File: config.mk
export PLATFORM = ihp-sg13g2
export DESIGN_NAME = redmule_w_buffer_ctrl_flat
export DESIGN_NICKNAME = d
export VERILOG_FILES = /design/src/rtl/redmule_w_buffer_ctrl_if.sv /design/src/rtl/redmule_w_buffer_ctrl.sv /design/src/flat_wrapper.sv
export SDC_FILE = /design/constraint.sdc
export NUM_CORES = 1
export LEC_CHECK = 0
export BUFFER_PORTS_ARGS = -buffer_cell sg13g2_buf_2
export CAP_MARGIN = 25
export CORE_ASPECT_RATIO = 0.7
export CORE_MARGIN = 22
export CORE_UTILIZATION = 56
export CTS_CLUSTER_DIAMETER = 30
export DETAILED_ROUTE_END_ITERATION = 8
export PLACE_DENSITY = 0.91
export REMOVE_ABC_BUFFERS = 1
export SYNTH_ARGS = -nofsm -noshare
export SYNTH_HDL_FRONTEND = slang
export SYNTH_SLANG_ARGS = --single-unit
File: constraint.sdc
create_clock -name clk_i -period 1.3 [get_ports clk_i]
set_input_delay 0.065 -clock clk_i [delete_from_list [all_inputs] [get_ports clk_i]]
set_output_delay 0.065 -clock clk_i [all_outputs]
set_load 0.02 [all_outputs]
File: src/rtl/redmule_w_buffer_ctrl_if.sv
// Handshake and address bundle between the W-buffer sequencer and its
// surroundings: the W streamer (valid/ready, write strobe/row), the buffer
// storage (clear, read addresses) and the engine row-feed (read ready,
// read strobe, rdata valid).
//   master : the sequencer (drives strobes, addresses, w_ready, rd_valid)
//   slave  : streamer/buffer/engine side (drives w_valid, rd_ready)
interface redmule_w_buffer_ctrl_if #(
    parameter int ROWS = 4,
    parameter int COLS = 4,
    parameter int ELMS = 2
);
    localparam int RW = (ROWS > 1) ? $clog2(ROWS) : 1;
    localparam int CW = (COLS > 1) ? $clog2(COLS) : 1;
    localparam int EW = (ELMS > 1) ? $clog2(ELMS) : 1;

    logic                     w_valid;
    logic                     w_ready;
    logic                     write_en;
    logic [RW-1:0]            write_addr;
    logic                     clear;
    logic                     rd_ready;
    logic                     read_en;
    logic [EW-1:0]            elms_read_addr;
    logic [CW-1:0]            cols_read_offs;
    logic [ROWS-1:0][RW-1:0]  rows_read_addr;
    logic                     rd_valid;

    modport master (
        input  w_valid, rd_ready,
        output w_ready, write_en, write_addr, clear,
               read_en, elms_read_addr, cols_read_offs, rows_read_addr, rd_valid
    );

    modport slave (
        output w_valid, rd_ready,
        input  w_ready, write_en, write_addr, clear,
               read_en, elms_read_addr, cols_read_offs, rows_read_addr, rd_valid
    );
endinterface

File: src/rtl/redmule_w_buffer_ctrl.sv
// Sequencer for the RedMulE W-operand buffer. A tile is: clear the buffer,
// load ROWS row-words from the W streamer, wait one cycle for the last latch
// row to commit, then replay the tile reps times (element index innermost,
// then column offset, then pass) toward the engine.
// Ports:
//   clk_i    clock, rising edge
//   rst_i    synchronous active-high reset
//   clear_i  synchronous abort (reset effect plus clear pulse on wbuf.clear)
//   start_i  start a tile, sampled only when idle
//   reps_i   replay count, sampled with start_i (0 behaves as 1)
//   busy_o   high whenever a tile is in progress
//   done_o   one-cycle pulse at tile end
//   wbuf     streamer/buffer/engine handshake and address bundle
module redmule_w_buffer_ctrl #(
    parameter int ROWS   = 4,
    parameter int COLS   = 4,
    parameter int ELMS   = 2,
    parameter int REPS_W = 8
) (
    input  logic              clk_i,
    input  logic              rst_i,
    input  logic              clear_i,
    input  logic              start_i,
    input  logic [REPS_W-1:0] reps_i,
    output logic              busy_o,
    output logic              done_o,
    redmule_w_buffer_ctrl_if.master wbuf
);
    localparam int RW = (ROWS > 1) ? $clog2(ROWS) : 1;
    localparam int CW = (COLS > 1) ? $clog2(COLS) : 1;
    localparam int EW = (ELMS > 1) ? $clog2(ELMS) : 1;

    typedef enum logic [2:0] {
        IDLE  = 3'd0,
        CLEAR = 3'd1,
        LOAD  = 3'd2,
        GAP   = 3'd3,
        READ  = 3'd4,
        DONE  = 3'd5
    } state_e;

    state_e              state_r;
    logic [REPS_W-1:0]   reps_q_r;
    logic [RW-1:0]       wcnt_r;
    logic [EW-1:0]       ecnt_r;
    logic [CW-1:0]       ccnt_r;
    logic [REPS_W-1:0]   pcnt_r;
    logic                busy_r;
    logic                done_r;
    logic                clr_st_r;
    logic                rd_valid_r;

    logic                w_ready_s;
    logic                write_en_s;
    logic                read_en_s;
    logic                last_wr_s;
    logic                e_wrap_s;
    logic                c_wrap_s;
    logic                last_rd_s;

    // Handshake strobes and wrap/last-beat detection from state and counters.
    always_comb begin
        w_ready_s  = 1'b0;
        read_en_s  = 1'b0;
        if (state_r == LOAD) begin
            w_ready_s = 1'b1;
        end else begin
            w_ready_s = 1'b0;
        end
        if (state_r == READ) begin
            read_en_s = wbuf.rd_ready;
        end else begin
            read_en_s = 1'b0;
        end
        write_en_s = wbuf.w_valid & w_ready_s;
        last_wr_s  = (wcnt_r == RW'(ROWS - 1));
        e_wrap_s   = (ecnt_r == EW'(ELMS - 1));
        c_wrap_s   = (ccnt_r == CW'(COLS - 1));
        last_rd_s  = e_wrap_s & c_wrap_s & (pcnt_r == (reps_q_r - REPS_W'(1)));
    end

    // Sequencer FSM, address counters, status flags and rdata-valid pipeline.
    always_ff @(posedge clk_i) begin
        if (rst_i || clear_i) begin
            state_r    <= IDLE;
            reps_q_r   <= REPS_W'(1);
            wcnt_r     <= '0;
            ecnt_r     <= '0;
            ccnt_r     <= '0;
            pcnt_r     <= '0;
            busy_r     <= 1'b0;
            done_r     <= 1'b0;
            clr_st_r   <= 1'b0;
            rd_valid_r <= 1'b0;
        end else begin
            rd_valid_r <= read_en_s;
            case (state_r)
                IDLE: begin
                    done_r <= 1'b0;
                    if (start_i) begin
                        reps_q_r <= (reps_i == '0) ? REPS_W'(1) : reps_i;
                        state_r  <= CLEAR;
                        busy_r   <= 1'b1;
                        clr_st_r <= 1'b1;
                    end else begin
                        busy_r   <= 1'b0;
                        clr_st_r <= 1'b0;
                    end
                end
                CLEAR: begin
                    wcnt_r   <= '0;
                    ecnt_r   <= '0;
                    ccnt_r   <= '0;
                    pcnt_r   <= '0;
                    clr_st_r <= 1'b0;
                    state_r  <= LOAD;
                end
                LOAD: begin
                    if (write_en_s) begin
                        wcnt_r <= wcnt_r + RW'(1);
                        if (last_wr_s) begin
                            state_r <= GAP;
                        end
                    end
                end
                // Latch rows land one cycle after write_en; give the last one time.
                GAP: begin
                    state_r <= READ;
                end
                READ: begin
                    if (read_en_s) begin
                        ecnt_r <= ecnt_r + EW'(1);
                        if (e_wrap_s) begin
                            ccnt_r <= ccnt_r + CW'(1);
                            if (c_wrap_s) begin
                                pcnt_r <= pcnt_r + REPS_W'(1);
                            end
                        end
                        if (last_rd_s) begin
                            state_r <= DONE;
                            done_r  <= 1'b1;
                        end
                    end
                end
                DONE: begin
                    done_r  <= 1'b0;
                    busy_r  <= 1'b0;
                    state_r <= IDLE;
                end
                default: begin
                    state_r  <= IDLE;
                    busy_r   <= 1'b0;
                    done_r   <= 1'b0;
                    clr_st_r <= 1'b0;
                end
            endcase
        end
    end

    assign busy_o              = busy_r;
    assign done_o              = done_r;
    assign wbuf.w_ready        = w_ready_s;
    assign wbuf.write_en       = write_en_s;
    assign wbuf.write_addr     = wcnt_r;
    // The abort must reach the buffer in the same cycle it is requested.
    assign wbuf.clear          = clear_i | clr_st_r;
    assign wbuf.read_en        = read_en_s;
    assign wbuf.elms_read_addr = ecnt_r;
    assign wbuf.cols_read_offs = ccnt_r;
    assign wbuf.rd_valid       = rd_valid_r;

    // Each buffer row reads its own index; the column skew is applied downstream.
    for (genvar r = 0; r < ROWS; r++) begin : g_rows
        assign wbuf.rows_read_addr[r] = RW'(r);
    end
endmodule

File: src/flat_wrapper.sv
// flat-port wrapper written by rule: the top's interface ports become plain ports
module redmule_w_buffer_ctrl_flat 
#(
    parameter int ROWS   = 4,
    parameter int COLS   = 4,
    parameter int ELMS   = 2,
    parameter int REPS_W = 8
)
  (clk_i, rst_i, clear_i, start_i, reps_i, busy_o, done_o, wbuf_w_valid, wbuf_rd_ready, wbuf_w_ready, wbuf_write_en, wbuf_write_addr, wbuf_clear, wbuf_read_en, wbuf_elms_read_addr, wbuf_cols_read_offs, wbuf_rows_read_addr, wbuf_rd_valid);
  redmule_w_buffer_ctrl_if #(.ROWS(ROWS), .COLS(COLS), .ELMS(ELMS)) wbuf_i ();
  input  logic clk_i;
  input  logic rst_i;
  input  logic clear_i;
  input  logic start_i;
  input  logic [REPS_W-1:0] reps_i;
  output logic busy_o;
  output logic done_o;
  input wire logic [$bits(wbuf_i.w_valid)-1:0] wbuf_w_valid;
  input wire logic [$bits(wbuf_i.rd_ready)-1:0] wbuf_rd_ready;
  output wire logic [$bits(wbuf_i.w_ready)-1:0] wbuf_w_ready;
  output wire logic [$bits(wbuf_i.write_en)-1:0] wbuf_write_en;
  output wire logic [$bits(wbuf_i.write_addr)-1:0] wbuf_write_addr;
  output wire logic [$bits(wbuf_i.clear)-1:0] wbuf_clear;
  output wire logic [$bits(wbuf_i.read_en)-1:0] wbuf_read_en;
  output wire logic [$bits(wbuf_i.elms_read_addr)-1:0] wbuf_elms_read_addr;
  output wire logic [$bits(wbuf_i.cols_read_offs)-1:0] wbuf_cols_read_offs;
  output wire logic [$bits(wbuf_i.rows_read_addr)-1:0] wbuf_rows_read_addr;
  output wire logic [$bits(wbuf_i.rd_valid)-1:0] wbuf_rd_valid;
  assign wbuf_i.w_valid = wbuf_w_valid;
  assign wbuf_i.rd_ready = wbuf_rd_ready;
  assign wbuf_w_ready = wbuf_i.w_ready;
  assign wbuf_write_en = wbuf_i.write_en;
  assign wbuf_write_addr = wbuf_i.write_addr;
  assign wbuf_clear = wbuf_i.clear;
  assign wbuf_read_en = wbuf_i.read_en;
  assign wbuf_elms_read_addr = wbuf_i.elms_read_addr;
  assign wbuf_cols_read_offs = wbuf_i.cols_read_offs;
  assign wbuf_rows_read_addr = wbuf_i.rows_read_addr;
  assign wbuf_rd_valid = wbuf_i.rd_valid;
  redmule_w_buffer_ctrl #(.ROWS(ROWS), .COLS(COLS), .ELMS(ELMS), .REPS_W(REPS_W)) u_core (.clk_i(clk_i), .rst_i(rst_i), .clear_i(clear_i), .start_i(start_i), .reps_i(reps_i), .busy_o(busy_o), .done_o(done_o), .wbuf(wbuf_i));
endmodule
# After elaboration in Yosys (flattened, before gate mapping)
# Index checks and enable logic that the tools add are counted.
[word_totals]
ff_bits = 28
input_bits = 14
out_inout_bits = 20
wordCells = 76
[op_classes]
addsub = 5
n_eq_ne = 15
n_mux = 26
bitwise_logic = 5
n_reduce_logical = 15
[ops]
columns = ["operator", "n"]
rows = [
  ["8-bit 2-to-1 mux", 4],
  ["8-bit case mux with 2 select lines", 1],
  ["3-bit 2-to-1 mux", 5],
  ["3-bit case mux with 5 select lines", 1],
  ["2-bit by 1-bit inequality test with 1-bit output (second input constant)", 5],
  ["8-bit by 1-bit adder with 8-bit output (second input constant)", 1],
  ["8-bit equality test", 1],
  ["8-bit logical NOT", 1],
  ["1-bit case mux with 2 select lines", 4],
  ["2-bit case mux with 2 select lines", 2],
  ["4-bit OR reduction", 2],
  ["8-bit by 1-bit subtractor with 8-bit output (second input constant)", 1],
  ["3-bit by 2-bit equality test with 1-bit output (second input constant)", 2],
  ["3-bit equality test (second input constant)", 2],
  ["1-bit 2-to-1 mux", 6],
  ["2-bit 2-to-1 mux", 3],
  ["2-bit AND reduction", 3],
  ["3-bit AND reduction", 2],
  ["5-bit AND reduction", 1],
  ["2-bit by 1-bit adder with 2-bit output (second input constant)", 2],
  ["2-bit equality test (second input constant)", 2],
  ["2-bit inequality test (second input constant)", 2],
  ["4-bit AND reduction", 1],
  ["2-bit nonzero test", 2],
  ["8 further kinds", 10],
]

# Depth between registers and ports, before layout
[logic_depth]
depth_word = 6
depth_mapped = 6
depth_no_buf = 5

# Worst setup path after synthesis
# Ideal clock, no wire load.
[synth_path]
path_type = "reg-to-reg"
startpoint = "register u_core.state_r[0]"
endpoint = "register u_core.pcnt_r[6]"
setup_time_ns = 0.120
arrival_time_ns = 1.040
t_required_ns = 1.180
path_slack_ns = 0.140
path_stages_with_launch = 7
n_path_buf = 1
synth_period_minus_slack_ns = 1.160
cell_sequence = "dfrbpq_1 buf_16 nand3b_1 a21oi_2 nand3_1 o21ai_1 and4_1"
[synth_via]
elab_chain_len = 4
elab_cells_between_ends = 9
classes_between = "eq/ne (5); mux (2); reduce/logical (2)"
[synth_rtl]
columns = ["item", "line_no", "source"]
rows = [
  ["start, declared", "redmule_w_buffer_ctrl.sv:42", "state_e state_r;"],
  ["start signal, assigned", "redmule_w_buffer_ctrl.sv:85", "state_r <= IDLE;"],
  ["start signal, assigned", "redmule_w_buffer_ctrl.sv:102", "state_r <= CLEAR;"],
  ["start signal, assigned", "redmule_w_buffer_ctrl.sv:116", "state_r <= LOAD;"],
  ["3-bit equality test", "redmule_w_buffer_ctrl.sv:70, redmule_w_buffer_ctrl.sv:97", ""],
  ["1-bit 2-to-1 mux", "redmule_w_buffer_ctrl.sv:70", "if (state_r == READ) begin"],
  ["2-bit by 1-bit inequality test with 1-bit output (no line)", "-", ""],
  ["4-bit AND reduction (no line)", "-", ""],
  ["end signal, assigned", "redmule_w_buffer_ctrl.sv:136", "pcnt_r <= pcnt_r + REPS_W'(1);"],
  ["end, declared", "redmule_w_buffer_ctrl.sv:47", "logic [REPS_W-1:0] pcnt_r;"],
]
# Several ways; a longest one is shown, not always the timed one.
# A chain may end at the register's enable or synchronous reset.

# Worst setup path in the final report
[layout_path]
startpoint = "register u_core.reps_q_r[3]"
endpoint = "register u_core.done_r, in the netlist u_core.done_o"
[layout_via]
elab_chain_len = 5
[layout_rtl]
columns = ["item", "line_no", "source"]
rows = [
  ["start, declared", "redmule_w_buffer_ctrl.sv:43", "logic [REPS_W-1:0] reps_q_r;"],
  ["start signal, assigned", "redmule_w_buffer_ctrl.sv:101", "reps_q_r <= (reps_i == '0) ? REPS_W'(1) : reps_i;"],
  ["8-bit by 1-bit subtractor with 8-bit output", "redmule_w_buffer_ctrl.sv:79", "last_rd_s = e_wrap_s & c_wrap_s & (pcnt_r == (reps_q_r - REPS_W'(1)));"],
  ["8-bit equality test", "redmule_w_buffer_ctrl.sv:79", ""],
  ["1-bit bitwise AND", "redmule_w_buffer_ctrl.sv:79", ""],
  ["2-bit by 1-bit inequality test with 1-bit output (no line)", "-", ""],
  ["3-bit AND reduction (no line)", "-", ""],
  ["end signal, assigned", "redmule_w_buffer_ctrl.sv:92", "done_r <= 1'b0;"],
  ["end signal, assigned", "redmule_w_buffer_ctrl.sv:99", "done_r <= 1'b0;"],
  ["end signal, assigned", "redmule_w_buffer_ctrl.sv:141", "done_r <= 1'b1;"],
  ["end, declared", "redmule_w_buffer_ctrl.sv:49", "logic done_r;"],
]
# No other way between the ends.

==> results.toml <==
[run_status]
status = "finished, final reports clean"

[hold_path]
min-delay-start = "reps_i[6]"
hold_path_class = "input pin to flop"

[drt]
ant_nets = 0
routed_wl_um = 5830
via_count = 1523
drtPass1Iterations = 4
vias_per_cell = 5.64
drt_iter0_markers = 93
wl_per_cell_um = 21.6
drc = 0

[worst_setup_path]
reg2reg_depth = 5
crit_fanout = 5
rrSetupSlack_ns = 0.08
required_ns = 1.37
critical_path.slowest_cell = "or4_1"
setup.worst_path.end = "u_core.done_o"
startpoint = "u_core.reps_q_r[3]"
critical_path.cell_chain = "nor4_1, xnor2_1, nand4_1, or4_1, o21ai_1"
arrival_ns = 1.29
r2r_start = "u_core.reps_q_r[3]"
slowest_delay_ns = 0.26
timing.rr.end = "u_core.done_o"
start_kind = "flop"
crit_type = "flop to flop"
critPathBufInv = 0
cp.depth = 5
end_kind = "flop"
crit_family = "simple AND/OR/NAND/NOR gates"

[placed_design]
gp_congestion = 0.530
dp_slack_ns = 0.105
io_buffers = 25
place_hpwl_um = 4820

[global_routing]
grt_max_degree = 9
grt_pass1_vias = 1551
grt_antenna_before_repair = 0
grt_remaining_overflow = 0
track_usage = 0.0604
grt_pass1_wl_um = 9560

[cells_and_area]
final_layout_size_suffix_gt1_frac = 0.119
num-nets-final = 286
area_growth_syn_to_layout_pct = 15.5
utilization = 0.673
diodes = 0
fillCellCount = 272

[job]
max_cap_viol_count = 0

[floorplan]
tap_cells = 0
ios = 34
die-area_um2 = 14200
die_h_um = 107
core_um2 = 5370
start_util = 0.582
fp.dieW_um = 133
rows = 16

[synth]
syn_area_um2 = 3130
ys_ff_latch = 28
ys_seq_area_frac = 0.439
synth.distinct_cells = 32
synth_area_per_cell_um2 = 15.2
yosysMostFrequentCell = "dfrbpq_1"
synth.top_cell.area_share = 0.439
ys.warnings.count = 1
synth_commonest_cells = "28 x dfrbpq_1, 27 x nand2_1, 16 x a21oi_1"
ys_top_cells_by_area = "dfrbpq_1 44%, nand2_1 6.3%, a21oi_1 4.6%, xnor2_1 4.6%, o21ai_1 4.1%"
synth-main-ff-cell = "dfrbpq_1"
yosys.area.top_type = "dfrbpq_1"
synth_cells = 206

[timing]
fin_skew_ns = 0.00214
final_hold_viol_count = 0
fin_ws_ns = 0.0838
drv_fanout = 0
period_needed_ns = 1.22
fin_crit_sh = 0.936
slew_headroom = 0.907
grt_setup_unrepaired = "false"
finalSetupTns_ns = 0
slew_violations = 0
setup_viol = 0
worst_pin_slew_ns = 0.233
fmax_mhz = 822
hold_ws_ns = 0.0437

[clock_tree]
clock_latency_ns = 0.20
clockRootBuffer = "buf_4"
cts.sinks = 28
h-tree-depth = 2
clock_tree.buffer_depth = 2
cts_setup_buffers = 0
clkTransAtPathRegs_ns = 0.05
post_cts_resized = 0
cts_buffers = 5
holdBufCountCts = 0
cts_tree = "built"

[power_and_ir_drop]
total_leakage_power_nw = 124
vdd_drop_max_uv = 7560
powerDensity_nw_per_um2 = 448
## worst min-delay path: stages
cell and delay (ns):
buf_2 0.06, nand2_1 0.03, a21oi_1 0.05
## cells by family after synthesis
family / synth area share
and+or+nand+nor: 0.305
buffers and inverters: 0.0632
muxes: 0.0174
other: 0.00464
DFF: 0.439
AOI/OAI and AO/OA: 0.111
xor gates and xnor gates: 0.0603
## flip-flops by register name (all words and copies together), names as in the netlist
register / cells
u_core.wbuf.rd_valid: 1
u_core.reps_q_r: 8
u_core.pcnt_r: 8
u_core.clr_st_r: 1
u_core.done_o: 1
u_core.busy_o: 1
u_core.wbuf.write_addr: 2
u_core.wbuf.elms_read_addr: 1
u_core.wbuf.cols_read_offs: 2
u_core.state_r: 3
## final cells by class
class / count / area, µm² / area share
clock buffer: 5 / 72.6 / 0.0201
inverter: 5 / 27.2 / 0.00753
multi-input combinational: 156 / 1540 / 0.427
sequential: 28 / 1370 / 0.380
tie: 36 / 261 / 0.0723
timing repair buffer: 40 / 336 / 0.0929
## per-layer routing
metal   vias up  GRT usage  wire length, µm
Metal5        -          0                0
Metal4        0          0              162
Metal3       36      0.105             2880
Metal2      666      0.141             2790
Metal1      821          -                -
## through the flow
step,std cells,power (W),area (µm²)
final,270,0.00162,3610
after global placement,265,0.00131,3540
after CTS,270,0.00163,3610
after detailed placement,265,0.00132,3540
after global routing,270,0.00167,3610
after floorplan,225,0.00127,3200
## power by group
part	switching (W)	internal, W
Sequential	0.00000895	0.00117
Combinational	0.0000781	0.0000444
Clock	0.000173	0.000142
## placed cells by master, fill, tap and decap left out, types with 5 or more instances in the layout
cell type | Yosys | final
o21ai_1 | 14 | 14
nand3_1 | 9 | 9
or4_1 | 5 | 5
buf_2 | 0 | 25
nor2b_1 | 6 | 6
xnor2_1 | 10 | 10
inv_1 | 5 | 5
buf_4 | 1 | 5
nor2_1 | 13 | 13
buf_1 | 12 | 15
nand2b_1 | 7 | 7
nand2_1 | 27 | 27
tiehi | 1 | 32
and2_1 | 5 | 5
dfrbpq_1 | 28 | 28
a21oi_1 | 16 | 16
nor3_1 | 9 | 9
## worst min-delay path by stage
stage	slack [ns]	to	cells past startpoint
3_3_place_gp	0.24	u_core.reps_q_r[1]	3
2_1_floorplan	0.17	u_core.reps_q_r[1]	2
3_5_place_dp	0.25	u_core.reps_q_r[1]	3
6_report	0.04	u_core.reps_q_r[6]	3
4_1_cts	0.04	u_core.reps_q_r[1]	3
5_1_grt	0.04	u_core.reps_q_r[4]	3
Note: power is estimated with default switching activity, not from simulation.
